### src/rtl/imem_load_ctrl.sv
// imem_load_ctrl
//   Boot-time sequencer for the instruction memory. A loader streams N words
//   over a valid/ready handshake. Each word is written from word 0 upward and
//   added into a running checksum. The image is then read back to confirm the
//   checksum, and the CPU is released. Once the CPU runs, it owns the read port.
// Ports
//   clk, rst_n            clock, async active-low reset
//   start, num_words      begin-load pulse and image length (sampled on start)
//   ld_valid/ld_ready/ld_data   loader word stream
//   mem_we/mem_waddr/mem_wdata  memory write port (byte addresses)
//   mem_raddr/mem_rdata   memory read port (rdata combinational from raddr)
//   cpu_pc/cpu_instr/cpu_run    CPU fetch interface and enable
//   done, err, checksum   verify-pass pulse, sticky error, sum of loaded words
module imem_load_ctrl #(
  parameter int                 WIDTH = 32,
  parameter int                 DEPTH = 1024,
  parameter logic [WIDTH-1:0]   NOP   = 32'h00000013,
  localparam int                AW    = $clog2(DEPTH)
) (
  input  logic             clk,
  input  logic             rst_n,
  input  logic             start,
  input  logic [AW:0]      num_words,
  input  logic             ld_valid,
  input  logic [WIDTH-1:0] ld_data,
  output logic             ld_ready,
  output logic             mem_we,
  output logic [WIDTH-1:0] mem_waddr,
  output logic [WIDTH-1:0] mem_wdata,
  output logic [WIDTH-1:0] mem_raddr,
  input  logic [WIDTH-1:0] mem_rdata,
  input  logic [WIDTH-1:0] cpu_pc,
  output logic [WIDTH-1:0] cpu_instr,
  output logic             cpu_run,
  output logic             done,
  output logic             err,
  output logic [WIDTH-1:0] checksum
);

  typedef enum logic [2:0] {IDLE, LOAD, VERIFY, RUN, ERROR} state_e;

  state_e           state_q, state_d;
  logic [AW:0]      n_q, n_d;
  logic [AW:0]      wcnt_q, wcnt_d;
  logic [AW:0]      rcnt_q, rcnt_d;
  logic [WIDTH-1:0] checksum_q, checksum_d;
  logic [WIDTH-1:0] vsum_q, vsum_d;
  logic             err_q, err_d;

  logic bad_len;
  assign bad_len = (num_words == '0) || (num_words > (AW+1)'(DEPTH));

  always_comb begin
    state_d    = state_q;
    n_d        = n_q;
    wcnt_d     = wcnt_q;
    rcnt_d     = rcnt_q;
    checksum_d = checksum_q;
    vsum_d     = vsum_q;
    err_d      = err_q;
    ld_ready   = 1'b0;
    mem_we     = 1'b0;
    mem_waddr  = '0;
    mem_wdata  = '0;
    mem_raddr  = cpu_pc;
    cpu_instr  = NOP;
    cpu_run    = 1'b0;
    done       = 1'b0;

    unique case (state_q)
      IDLE, RUN, ERROR: begin
        if (state_q == RUN) begin
          cpu_instr = mem_rdata;
          cpu_run   = 1'b1;
        end
        if (start) begin
          if (bad_len) begin
            state_d = ERROR;
            err_d   = 1'b1;
          end else begin
            state_d    = LOAD;
            n_d        = num_words;
            wcnt_d     = '0;
            rcnt_d     = '0;
            checksum_d = '0;
            vsum_d     = '0;
            err_d      = 1'b0;
          end
        end
      end
      LOAD: begin
        ld_ready  = 1'b1;
        mem_waddr = WIDTH'({wcnt_q, 2'b00});
        if (ld_valid) begin
          mem_we     = 1'b1;
          mem_wdata  = ld_data;
          checksum_d = checksum_q + ld_data;
          wcnt_d     = wcnt_q + 1'b1;
          if (wcnt_q == n_q - 1'b1) state_d = VERIFY;
        end
      end
      VERIFY: begin
        mem_raddr = WIDTH'({rcnt_q, 2'b00});
        if (rcnt_q != n_q) begin
          vsum_d = vsum_q + mem_rdata;
          rcnt_d = rcnt_q + 1'b1;
        end else if (vsum_q == checksum_q) begin
          // rcnt has run past the last word: this is the compare cycle
          done    = 1'b1;
          state_d = RUN;
        end else begin
          err_d   = 1'b1;
          state_d = ERROR;
        end
      end
      default: state_d = IDLE;
    endcase
  end

  assign err      = err_q;
  assign checksum = checksum_q;

  always_ff @(posedge clk or negedge rst_n) begin
    if (!rst_n) begin
      state_q    <= IDLE;
      n_q        <= '0;
      wcnt_q     <= '0;
      rcnt_q     <= '0;
      checksum_q <= '0;
      vsum_q     <= '0;
      err_q      <= 1'b0;
    end else begin
      state_q    <= state_d;
      n_q        <= n_d;
      wcnt_q     <= wcnt_d;
      rcnt_q     <= rcnt_d;
      checksum_q <= checksum_d;
      vsum_q     <= vsum_d;
      err_q      <= err_d;
    end
  end

endmodule

### config.mk
export PLATFORM = ihp-sg13g2
export DESIGN_NAME = imem_load_ctrl
export DESIGN_NICKNAME = d
export VERILOG_FILES = /design/src/rtl/imem_load_ctrl.sv
export SDC_FILE = /design/constraint.sdc
export NUM_CORES = 1
export LEC_CHECK = 0
export BUFFER_PORTS_ARGS = -buffer_cell sg13g2_buf_2
export CAP_MARGIN = 20
export CORE_ASPECT_RATIO = 1.2
export CORE_MARGIN = 24
export CORE_UTILIZATION = 55
export CTS_BUF_LIST = sg13g2_buf_4
export DETAILED_ROUTE_END_ITERATION = 6
export PLACE_DENSITY = 0.82
export REMOVE_ABC_BUFFERS = 1
export SLEW_MARGIN = 5
export SYNTH_ARGS = -nofsm -noshare
export SYNTH_HDL_FRONTEND = slang
export SYNTH_SLANG_ARGS = --single-unit
### constraint.sdc
create_clock -name clk -period 5.9 [get_ports clk]
set_clock_uncertainty 0.1 [all_clocks]
set_input_delay 1.18 -clock clk [delete_from_list [all_inputs] [get_ports clk]]
set_output_delay 1.18 -clock clk [all_outputs]
set_load 0.005 [all_outputs]
### Word level (Yosys, flattened, before mapping)

Index checks and enable logic that the tools add are counted.

| storage, ports and cells | value |
|---|---|
| register bits | 101 |
| bits in latches | 0 |
| memory bits (writable) | 0 |
| ROM bits | 0 |
| input bits | 111 |
| output and inout port bits | 165 |
| word-level logic and storage cells | 77 |
| memories kept | 0 |

| cells by class | value |
|---|---|
| add/sub/neg operators | 5 |
| multipliers | 0 |
| divide/modulo/power cells | 0 |
| magnitude comparators | 1 |
| equality and inequality tests | 14 |
| shifts and indexed selects | 0 |
| mux-type cells | 38 |
| bitwise operators | 1 |
| reductions and logical operators | 11 |

Operators by type and width:

| operator | count |
|---|---|
| $mux 32 | 9 |
| $pmux 32 s2 | 2 |
| $add 32x32->32 | 2 |
| $mux 11 | 4 |
| $pmux 11 s2 | 2 |
| $eq 32x32->1 | 1 |
| $add 11x1->11 const B | 2 |
| $mux 3 | 6 |
| $reduce_and 4->1 | 4 |
| $ne 2x2->1 const B | 7 |
| $mux 13 | 1 |
| $mux 1 | 12 |
| $eq 11x11->1 | 1 |
| $gt 11x11->1 const B | 1 |
| $logic_not 11->1 | 1 |
| $ne 11x11->1 | 1 |
| $sub 11x1->11 const B | 1 |
| $pmux 3 s3 | 1 |
| $eq 3x2->1 const B | 2 |
| $reduce_bool 2->1 | 2 |
| $eq 3x1->1 const B | 1 |
| $eq 3x3->1 const B | 1 |
| $logic_not 3->1 | 1 |
| $reduce_and 3->1 | 1 |
| other kinds (4) | 4 |

### Depth between registers and ports, before layout

Gate-level depths: netlist of the first run.

| depth | value |
|---|---|
| depth after elaboration | 5 |
| depth in mapped cells | 15 |
| depth with buffers taken out | 13 |

### Worst setup path after synthesis of the first run

OpenSTA, ideal clock, no wires.

| path | value |
|---|---|
| kind | input to register |
| start | input num_words[2] |
| end | register wcnt_q[10] |
| setup time | 122 ps |
| arrival time | 2,952 ps |
| required time | 5,678 ps |
| path slack | 2,725 ps |
| stages | 15 |
| cell sequence | nor4_1 nand3_1 xor2_1 and2_1 buf_2 a21oi_1 o21ai_1 buf_1 and4_1 nand3_1 nor2_1 and4_1 nand2_1 xor2_1 nor2_1 |

| on the way | value |
|---|---|
| longest elaborated chain between the ends | 4 |
| elaborated cells on any way between the ends | 5 |
| classes of those cells | order compare: 1; eq/ne: 1; reduce/logical: 3 |

RTL lines:

| item | RTL line | source |
|---|---|---|
| start: declaration | 23 | `input logic [AW:0] num_words,` |
| $gt 11x11->1 or $logic_not 11->1 (tied branches) | 51 | `assign bad_len = (num_words == '0) \|\| (num_words > (AW+1)'(DEPTH));` |
| $logic_or 1x1->1 * | 51 |  |
| $ne 2x2->1 (no line) * | -- |  |
| $reduce_and 4->1 (no line) * | -- |  |
| end signal: assignment | 135 | `wcnt_q <= wcnt_d;` |
| end: declaration | 44 | `logic [AW:0] wcnt_q, wcnt_d;` |

Every way passes the cells marked *; elsewhere a longest branch is shown, timed or not.
A chain may end at the register's enable or synchronous reset.

### Final worst setup path of the first run

| path | value |
|---|---|
| start | input ld_valid |
| end | output mem_wdata[23] |

| on the way | value |
|---|---|
| longest elaborated chain between the ends | 2 |

RTL lines:

| item | RTL line | source |
|---|---|---|
| start: declaration | 24 | `input logic ld_valid,` |
| $mux 32 | 94 | `if (ld_valid) begin` |
| $mux 32 | 70 | `unique case (state_q)` |
| end: declaration | 29 | `output logic [WIDTH-1:0] mem_wdata,` |

No other way between the ends.

==> impl_results.md, run 1 <==
* Setup bufs post-CTS at 0
* Drt wl/cell at 27.0 µm
* PD cells at 136 nW/µm²
* HP Class: flip-flop to flip-flop
* FF-to-FF Start: checksum[1]$_DFFE_PN0P_
* RSZ-0062 raised after global routing: false
* Metal2 wire length at 21,600 µm
* Metal4 wire len at 1560 µm
* Site row count at 50
* Hold buffers post-CTS at 0
* Final WL at 42,100 µm
* Placed wire-length estimate at 35,300 µm
* ANT cells at 0
* Via Count at 9,528
* Peak Freq at 0.282 GHz
* Max_cap viols at 0
* Tap Cells at 0
* FF-to-FF End: checksum[21]$_DFFE_PN0P_
* First-pass GRT wire length at 63,900 µm
* CP Capture Type: output pin
* Max-slew headroom at 85.5%
* Max-fanout violation count at 1
* WHS Path Cells at 2
* Fin nets at 1,664
* Number of I/O port buffers at 254
* Netlist cell types at 37
* Cell leakage power at 799 nW
* Clk sinks at 101
* Core Area at 30,400 µm²
* Critical Path Fanout Max at 8
* Largest net degree at the start of global routing at 17
* Ports at 276
* Buf/Inv on CP at 6
* Ys flop type: dfrbpq_1
* Register-to-Register Path Depth at 14
* Final setup viols at 0
* Top area cells in the synthesized netlist: dfrbpq_1 29%, xnor2_1 8.7%, o21ai_1 6.6%
* Critical Path Most Common Cell: buf_1
* Area leader, netlist: dfrbpq_1
* Vias per inst at 6.10
* CTS tree: built
* Worst Max-Slew Pin Slew at 0.363 ns
* Proportion of layout cells with a drive suffix above 1 at 17.9%
* Full die area at 50,400 µm²
* Die Wd at 209 µm
* Status: finished, violations left
* Post-synthesis sequential area ratio at 28.9%
* Worst path max stage delay at 0.19 ns
* FF+latch count, synth at 101
* Total GRT Usage at 10.7%
* CTS Buf Count at 17
* CP required at 4.62 ns
* Crit-path cells: buf_2 > nand2_1 > inv_1 > buf_1 > buf_1 > buf_1 > and2_1 > buf_2
* Post-Synthesis Cells at 1,341
* Routed Antenna Nets at 0
* Initial antenna violation count at 0
* Pins Over Slew Limit at 0
* CP Class: input pin to output pin
* Max VDD drop at 2790 µV
* Metal3 wire length at 19,000 µm
* Final design utilization at 62.7%
* Startpoint Class: input pin
* Post-route clock period utilization at 60.2%
* Clk pin slew, worst setup/hold paths at 0.05 ns
* Min-Delay Endpoint: err$_DFFE_PN0P_
* Minimum clock period at 3.55 ns
* Layout area overhead at 11.4%
* Reg2reg setup slack at 3.23 ns
* Final Hold Viols at 0
* Final setup TNS at 0 ns
* WP data arrival at 2.27 ns
* Starting density of the core at 56.3%
* CTS HTree Levels at 4
* Number of global-route vias before repair at 9,327
* Filler instances at 1,655
* 1st-pass router iterations at 4
* DRC viols at 0
* Family with the most delay on the worst path: buffers and inverters
* Yosys warnings at 1
* Clk root buf: buf_4
* Remaining Overflow, GRT at 0
* Die Height at 241 µm
* DRT iter0 DRCs at 665
* Placer Congestion at 0.609
* Failing checks: fanout limit
* Crit-path slowest cell: inv_1
* Synthesized cell area at 17,100 µm²
* Clock latency on the worst-skew pair at 0.30 ns
* Hold Startpoint: err$_DFFE_PN0P_
* Area fraction of the dominant cell type after synthesis at 28.9%
* PostCTS Resize Cnt at 0
* Clock Tree Buf Depth at 2
* Syn avg cell area at 12.8 µm²
[state kept, by name, summed over array words and instances (netlist names)]
signal    cells
checksum     32
vsum_q       32
n_q          11
rcnt_q       11
wcnt_q       11
state_q       3
err           1
[kinds of logic (layout without fill, tap and decap cells)]
family                    Yosys count  in the layout  share of synthesized area (%)
other                               1             21                         0.0424
AOI/OAI and AO/OA                 296            296                           17.5
DFF                               101            101                           28.9
xor gates and xnor gates          146            146                           12.4
buffers and inverters             210            411                           9.85
and+or+nand+nor                   561            561                           28.6
muxes                              26             26                           2.76
[Yosys cell counts, types with 3 or more instances]
cell type	instances
buf_1	145
o21ai_1	124
nand2_1	120
nor2_1	108
xnor2_1	102
dfrbpq_1	101
a21oi_1	89
and2_1	87
a21o_1	49
nor3_1	44
xor2_1	44
inv_1	43
nand3_1	39
nor2b_1	39
or2_1	31
mux2_1	26
nand4_1	21
nand2b_1	20
nor4_1	18
a221oi_1	16
a22oi_1	15
nand3b_1	12
and3_1	9
buf_2	8
buf_8	8
and4_1	4
buf_4	4
or3_1	4
a21oi_2	3
[worst max-delay path by stage]
| stage | startpoint | depth (start not counted) | to |
|---|---|---|---|
| detailed placement | mem_rdata[1] | 14 | vsum_q[31]$_DFFE_PN0P_ |
| global route | state_q[0]$_DFFE_PN0P_ | 10 | mem_wdata[23] |
| CTS | ld_valid | 8 | mem_wdata[11] |
| floorplan | ld_valid | 3 | mem_wdata[31] |
| global placement | num_words[8] | 14 | wcnt_q[10]$_DFFE_PN0P_ |
| finish | ld_valid | 8 | mem_wdata[23] |
[report_power, final]
part	internal, W	switching (W)
combinational	0.000464	0.000541
sequential	0.00114	0.000178
clock	0.000111	0.000155
[worst register-to-register path: stages (launching register included)]
cell and delay [ns]:
dfrbpq_1 0.22, buf_1 0.15, a22oi_1 0.13, o21ai_1 0.10
a221oi_1 0.31, a21oi_1 0.10, nor4_1 0.35, o21ai_1 0.21
a221oi_1 0.21, nor2_1 0.10, o21ai_1 0.16, a21oi_1 0.11
xor2_1 0.12, o21ai_1 0.10, nor2b_1 0.10
[layout by cell type (no fill, tap or decap), types with 18 or more instances in the layout]
master      n
nand2b_1   20
nand3_1    39
o21ai_1   124
nor2b_1    39
nor3_1     44
and2_1     87
nand4_1    21
nor2_1    108
tielo      21
buf_1      85
or2_1      31
mux2_1     26
dfrbpq_1  101
nor4_1     18
nand2_1   120
a21o_1     49
inv_1      54
buf_2     254
xor2_1     44
xnor2_1   102
a21oi_1    89
[cell type report]
type,instances,area [µm²],share of cell area (%)
clock buffer,17,247,1.29
inverter,44,269,1.41
tie,21,152,0.799
multi-input combinational,1029,10500,54.9
sequential,101,4950,25.9
clock inverter,11,59.9,0.314
timing repair buffer,339,2920,15.3
[metrics by stage]
| step | instance area (µm²) | setup slack [ns] | hold slack [ns] | std cells | power (W) |
|---|---|---|---|---|---|
| after global routing | 19100 | 2.22 | 0.228 | 1562 | 0.00275 |
| final | 19100 | 2.35 | 0.191 | 1562 | 0.00259 |
| after detailed placement | 18800 | 2.34 | 0.175 | 1534 | 0.00233 |
| after global placement | 18800 | 2.40 | 0.176 | 1534 | 0.00229 |
| after floorplan | 15800 | 1.87 | 0.169 | 1195 | 0.00192 |
| after CTS | 19100 | 2.36 | 0.190 | 1562 | 0.00259 |
[metal layers]
metal | vias up | track usage [%] | share of wire (%)
Metal1 | 4932 | - | -
Metal2 | 4329 | 26.8 | 51
Metal3 | 262 | 17.0 | 45
Metal4 | 5 | 0.182 | 3.7
Metal5 | - | 0 | 0.050
Note: power is estimated with default switching activity, not from simulation.
==> run 2: changes to the inputs <==
==> constraint.sdc (replaced) <==
create_clock -name clk -period 3.35 [get_ports clk]
set_clock_uncertainty 0.1 [all_clocks]
set_input_delay 0.67 -clock clk [delete_from_list [all_inputs] [get_ports clk]]
set_output_delay 0.67 -clock clk [all_outputs]
set_load 0.005 [all_outputs]
==> run 2 against run 1 <==
Against the previous run: the run still ends with fanout limit unresolved; critical path depth grew 1; clock power grew 81%; non-clock buffer count grew 4; cell count grew 0.26%; die area is the same.
==> impl_results.md, run 2 (synthesis gave the netlist of run 1 again) <==
* Most frequent cells in the layout: 256 x buf_2, 124 x o21ai_1, 120 x nand2_1 (was 254 x buf_2, 124 x o21ai_1, 120 x nand2_1)
* CP Class: flip-flop to output pin (was input pin to output pin)
* Clk sinks at 101 (unchanged)
* FF-to-FF End: vsum_q[31]$_DFFE_PN0P_ (was checksum[21]$_DFFE_PN0P_)
* Total net switching power at 0.00155 W (was 0.000873 W)
* Register-to-Register Path Depth at 13 (was 14)
* CTS Buf Count at 17 (unchanged)
* Crit. Startpoint: state_q[0]$_DFFE_PN0P_ (was ld_valid)
* Clk pin slew, worst setup/hold paths at 0.05 ns (about the same)
* Full die area at 50,400 µm² (unchanged)
* CP required at 2.58 ns (was 4.62 ns)
* Ports at 276 (unchanged)
* Die Wd at 209 µm (unchanged)
* Final WL at 42,800 µm (was 42,100 µm)
* Int Pwr at 0.00303 W (was 0.00172 W)
* Max_cap viols at 0 (unchanged)
* Placed Area at 18,800 µm² (about the same)
* Sw Share at 33.8% (was 33.7%)
* FF-to-FF Start: vsum_q[0]$_DFFE_PN0P_ (was checksum[1]$_DFFE_PN0P_)
* DRT iter0 DRCs at 686 (was 665)
* Max VDD drop at 3370 µV (was 2790 µV)
* Starting density of the core at 56.3% (unchanged)
* Fin nets at 1,668 (was 1,664)
* Site row count at 50 (unchanged)
* Tap Cells at 0 (unchanged)
* Final design utilization at 62.9% (was 62.7%)
* Total GRT Usage at 11.0% (was 10.7%)
* Routed Antenna Nets at 0 (unchanged)
* First-pass GRT wire length at 65,300 µm (was 63,900 µm)
* Combinational Power Share at 38.7% (was 38.8%)
* Failing checks: fanout limit (unchanged)
* Sequential share of power at 50.7% (was 50.9%)
* Crit-path slowest cell: dfrbpq_1 (was inv_1)
* Reg2reg setup slack at 0.79 ns (was 3.23 ns)
* Crit-path cells: nand2b_1 > or2_1 > inv_1 > nand2_1 > inv_1 > buf_1 > buf_1 > and2_1 > buf_2 (was buf_2 > nand2_1 > inv_1 > buf_1 > buf_1 > buf_1 > and2_1 > buf_2)
* 1st-pass router iterations at 4 (unchanged)
* PD cells at 240 nW/µm² (was 136 nW/µm²)
* Status: finished, violations left (unchanged)
* Die Height at 241 µm (unchanged)
* Clock Tree Buf Depth at 2 (unchanged)
* Minimum clock period at 2.84 ns
* Placed wire-length estimate at 35,700 µm (was 35,300 µm)
* HP Class: flip-flop to flip-flop (unchanged)
* Hold buffers post-CTS at 0 (unchanged)
* Post-route clock period utilization at 84.7%
* Proportion of layout cells with a drive suffix above 1 at 17.9% (about the same)
* Final instance area at 19,100 µm² (about the same)
* Number of I/O port buffers at 254 (unchanged)
* Crit path depth at 9 (was 8)
* Clock Power Share at 10.6% (was 10.3%)
* Setup Slack @ Placement at 0.294 ns (was 2.34 ns)
* Crit path to: mem_wdata[24] (was mem_wdata[23])
* Vias per inst at 6.24 (was 6.10)
* DRC viols at 0 (unchanged)
* Layout area overhead at 11.6% (was 11.4%)
* Final setup margin at 0.511 ns (was 2.35 ns)
* Worst Max-Slew Pin Slew at 0.331 ns (was 0.363 ns)
* Buf/Inv on CP at 5 (was 6)
* Most common cell after layout, fill and taps aside: buf_2 (unchanged)
* Placer Congestion at 0.609 (about the same)
* Max-fanout violation count at 1 (unchanged)
* Worst path max stage delay at 0.24 ns (was 0.19 ns)
* Clock latency on the worst-skew pair at 0.31 ns (was 0.30 ns)
* Initial antenna violation count at 0 (unchanged)
* Final setup viols at 0 (unchanged)
* PostCTS Resize Cnt at 0 (unchanged)
* Largest net degree at the start of global routing at 17 (unchanged)
* RSZ-0062 raised after global routing: false (unchanged)
* Startpoint Class: flip-flop (was input pin)
* Max-slew headroom at 86.8% (was 85.5%)
* CP Capture Type: output pin (unchanged)
* CTS HTree Levels at 4 (unchanged)
* Via Count at 9,772 (was 9,528)
* Setup bufs post-CTS at 0 (unchanged)
* Clk root buf: buf_4 (unchanged)
* Family with the most delay on the worst path: buffers and inverters (unchanged)
* Final setup TNS at 0 ns (unchanged)
* Number of global-route vias before repair at 9,518 (was 9,327)
* Peak Freq at 0.352 GHz
* Critical Path Fanout Max at 8 (unchanged)
* Final Hold Viols at 0 (unchanged)
* ANT cells at 0 (unchanged)
* Drt wl/cell at 27.3 µm (was 27.0 µm)
* CTS tree: built (unchanged)
* Cell leakage power at 793 nW (was 799 nW)
* Remaining Overflow, GRT at 0 (unchanged)
* WP data arrival at 2.07 ns (was 2.27 ns)
* Pins Over Slew Limit at 0 (unchanged)
* Core Area at 30,400 µm² (unchanged)
-- run 2: changes by cell type in the layout (fill, tap and decap cells not counted) --
cell / previous run / this run
buf_1: 85 / 87
buf_2: 254 / 256
-- run 2: layout make-up --
| class | count | area [µm²] |
|---|---|---|
| fillers | 1661 | 11300 |
| multi-input cells | 1029 | 10500 |
| flip-flops and latches | 101 | 4950 |
| repair buffers | 343 | 2950 |
| inverters | 44 | 269 |
| clock buffers | 17 | 247 |
| tie cells | 21 | 152 |
| clock inverters | 11 | 59.9 |
-- run 2: tightest hold or removal path: stages, from the launching register on --
cell,delay (ns)
dfrbpq_1,0.19
a21oi_1,0.05
nor2_1,0.03
-- run 2: power groups by stage --
stage | sequential (W) | clock [W] | combinational, W
after floorplan | 0.00228 | 0 | 0.00111
after global placement | 0.00234 | 0 | 0.00170
after detailed placement | 0.00235 | 0 | 0.00175
after CTS | 0.00232 | 0.000495 | 0.00176
after global routing | 0.00236 | 0.000531 | 0.00197
final | 0.00232 | 0.000484 | 0.00177
-- run 2: worst min path at each step --
stage	cells after the start	slack (ns)	startpoint	end
3_5_place_dp	2	0.18	err$_DFFE_PN0P_	err$_DFFE_PN0P_
6_report	2	0.20	err$_DFFE_PN0P_	err$_DFFE_PN0P_
2_1_floorplan	2	0.17	err$_DFFE_PN0P_	err$_DFFE_PN0P_
4_1_cts	2	0.20	err$_DFFE_PN0P_	err$_DFFE_PN0P_
3_3_place_gp	2	0.18	err$_DFFE_PN0P_	err$_DFFE_PN0P_
5_1_grt	2	0.23	err$_DFFE_PN0P_	err$_DFFE_PN0P_
-- run 2: per-layer routing --
metal / wire [µm] / track usage (%) / up-vias
Metal5: 19 / 0 / -
Metal4: 2200 / 0.373 / 4
Metal3: 19400 / 17.5 / 355
Metal2: 21100 / 27.0 / 4468
Metal1: - / - / 4945
-- run 2: metrics by stage --
stage / hold slack (ns) / power (W) / instances
final: 0.196 / 0.00458 / 1566
after global routing: 0.228 / 0.00486 / 1566
after CTS: 0.196 / 0.00457 / 1566
after detailed placement: 0.180 / 0.00410 / 1538
after global placement: 0.175 / 0.00404 / 1538
after floorplan: 0.169 / 0.00339 / 1195
==> run 3: changes to the inputs <==
==> constraint.sdc (replaced) <==
create_clock -name clk -period 2.86 [get_ports clk]
set_clock_uncertainty 0.1 [all_clocks]
set_input_delay 0.572 -clock clk [delete_from_list [all_inputs] [get_ports clk]]
set_output_delay 0.572 -clock clk [all_outputs]
set_load 0.005 [all_outputs]
==> run 3 against run 2 <==
Against the previous run: the flow still finishes with violations (fanout limit); combinational power up 19%; critical path type unchanged; critical path depth did not move; via count fell by 0.20%; cell count up 0.77%; total power grew 17%; flip-flop and latch count unchanged; routed wire length decreased by 0.65%.
==> impl_results.md, run 3 (synthesis gave the netlist of run 1 again) <==
* Status: finished, violations left (unchanged)
* Failing checks: fanout limit (unchanged)
* Critical Path Fanout Max at 8 (unchanged)
* Largest net degree at the start of global routing at 17 (unchanged)
* Hold buffers post-CTS at 0 (unchanged)
* Most frequent cells in the layout: 259 x buf_2, 124 x o21ai_1, 120 x nand2_1 (was 256 x buf_2, 124 x o21ai_1, 120 x nand2_1)
* Ports at 276 (unchanged)
* Routed Antenna Nets at 0 (unchanged)
* First-pass GRT wire length at 65,300 µm (about the same)
* Peak Freq at 0.392 GHz
* Reg2reg setup slack at 0.40 ns (was 0.79 ns)
* ANT cells at 0 (unchanged)
* Crit path to: mem_wdata[0] (was mem_wdata[24])
* Site row count at 50 (unchanged)
* Setup bufs post-CTS at 0 (unchanged)
* FF-to-FF End: checksum[30]$_DFFE_PN0P_ (was vsum_q[31]$_DFFE_PN0P_)
* CP Class: flip-flop to output pin (unchanged)
* Register-to-Register Path Depth at 13 (unchanged)
* Max VDD drop at 4040 µV (was 3370 µV)
* Most common cell after layout, fill and taps aside: buf_2 (unchanged)
* Fin nets at 1,680 (was 1,668)
* Post-route clock period utilization at 89.2%
* Final WL at 42,500 µm (was 42,800 µm)
* Full die area at 50,400 µm² (unchanged)
* Register Area at 4950 µm² (unchanged)
* Clock latency on the worst-skew pair at 0.31 ns (about the same)
* Placed wire-length estimate at 35,500 µm (was 35,700 µm)
* Starting density of the core at 56.3% (unchanged)
* Max_cap viols at 0 (unchanged)
* Drt wl/cell at 26.9 µm (was 27.3 µm)
* Sw Share at 33.7% (was 33.8%)
* Sequential share of power at 50.5% (was 50.7%)
* PD cells at 280 nW/µm² (was 240 nW/µm²)
* CP Capture Type: output pin (unchanged)
* Combinational Power Share at 39.1% (was 38.7%)
* Clk sinks at 101 (unchanged)
* Crit. Startpoint: state_q[0]$_DFFE_PN0P_ (unchanged)
* DRC viols at 0 (unchanged)
* Tap Cells at 0 (unchanged)
* CTS Buf Count at 17 (unchanged)
* Placed Area at 18,900 µm² (was 18,800 µm²)
* Remaining Overflow, GRT at 0 (unchanged)
* Int Pwr at 0.00356 W (was 0.00303 W)
* HP Class: flip-flop to flip-flop (unchanged)
* Final Hold Viols at 0 (unchanged)
* Max-fanout violation count at 1 (unchanged)
* Total GRT Usage at 11.0% (about the same)
* Placer Congestion at 0.613 (was 0.609)
* Final setup viols at 0 (unchanged)
* Minimum clock period at 2.55 ns
* PostCTS Resize Cnt at 0 (unchanged)
* Startpoint Class: flip-flop (unchanged)
* Pins Over Slew Limit at 0 (unchanged)
* Clock Power Share at 10.4% (was 10.6%)
* Via Count at 9,752 (was 9,772)
* Worst Max-Slew Pin Slew at 0.394 ns (was 0.331 ns)
* CTS HTree Levels at 4 (unchanged)
* DRT iter0 DRCs at 805 (was 686)
* Clock Tree Buf Depth at 2 (unchanged)
* CTS tree: built (unchanged)
* WP data arrival at 1.88 ns (was 2.07 ns)
* RSZ-0062 raised after global routing: false (unchanged)
* CP required at 2.19 ns (was 2.58 ns)
* Final design utilization at 63.2% (was 62.9%)
* Core Area at 30,400 µm² (unchanged)
* Clk root buf: buf_4 (unchanged)
* Proportion of layout cells with a drive suffix above 1 at 18.0% (was 17.9%)
* Final instance area at 19,200 µm² (was 19,100 µm²)
* Multi-input gate area at 10,500 µm² (unchanged)
* 1st-pass router iterations at 5 (was 4)
* Max-slew headroom at 84.3% (was 86.8%)
* Number of global-route vias before repair at 9,394 (was 9,518)
* Total net switching power at 0.00181 W (was 0.00155 W)
* Layout area overhead at 12.2% (was 11.6%)
* Die Wd at 209 µm (unchanged)
* Cell leakage power at 797 nW (was 793 nW)
* FF-to-FF Start: checksum[0]$_DFFE_PN0P_ (was vsum_q[0]$_DFFE_PN0P_)
* WHS Path Cells at 2 (unchanged)
* Die Height at 241 µm (unchanged)
* Clk pin slew, worst setup/hold paths at 0.05 ns (about the same)
* Vias per inst at 6.18 (was 6.24)
* Number of I/O port buffers at 254 (unchanged)
* Filler instances at 1,643 (was 1,661)
* Initial antenna violation count at 0 (unchanged)
## run 3: changes by cell type in the layout (fill, tap and decap cells not counted)
cell / before / now
buf_1: 87 / 96
buf_2: 256 / 259
## run 3: final cells by class
type,instances,share of cell area [%]
tie,21,0.794
clock buffer,17,1.29
timing repair buffer,355,15.9
sequential,101,25.8
multi-input combinational,1029,54.6
inverter,44,1.40
clock inverter,11,0.312
## run 3: worst min path at each step
| stage | start | endpoint | slack (ns) |
|---|---|---|---|
| after floorplan | err$_DFFE_PN0P_ | err$_DFFE_PN0P_ | 0.17 |
| after global placement | err$_DFFE_PN0P_ | err$_DFFE_PN0P_ | 0.18 |
| after detailed placement | err$_DFFE_PN0P_ | err$_DFFE_PN0P_ | 0.19 |
| after CTS | err$_DFFE_PN0P_ | err$_DFFE_PN0P_ | 0.20 |
| after global routing | err$_DFFE_PN0P_ | err$_DFFE_PN0P_ | 0.24 |
| final | err$_DFFE_PN0P_ | err$_DFFE_PN0P_ | 0.20 |
## run 3: stage by stage
step                      hold slack [ns]  setup WS (ns)  setup TNS [ns]  power, W  std cells
after global routing                0.241         0.0936               0   0.00570       1578
after floorplan                     0.169         -0.236           -4.79   0.00397       1195
after CTS                           0.204          0.306               0   0.00536       1578
after detailed placement            0.190         0.0826               0   0.00480       1550
after global placement              0.177          0.148               0   0.00474       1550
final                               0.205          0.309               0   0.00537       1578
## run 3: power groups by stage
stage | Sequential (W) | Clock (W) | Combinational, W
floorplan | 0.00267 | 0 | 0.00130
global placement | 0.00273 | 0 | 0.00201
detailed placement | 0.00274 | 0 | 0.00206
CTS | 0.00271 | 0.000562 | 0.00208
global route | 0.00276 | 0.000614 | 0.00233
finish | 0.00271 | 0.000558 | 0.00210
## run 3: worst max-delay path: stages, from the launching register on
cell and delay (ns):
dfrbpq_1 0.22, nand2b_1 0.12, or2_1 0.20, inv_1 0.15, nand2_1 0.08, buf_1 0.15, inv_1 0.22, buf_1 0.19
and2_1 0.14, buf_2 0.09
## run 3: metal layers
layer	GRT usage, %	routed length (µm)	up-vias	part of all wire [%]
Metal4	0.173	2060	5	4.8
Metal1	-	-	4975	-
Metal3	17.2	18900	364	44
Metal2	27.7	21500	4408	51
Metal5	0	9	-	0.021
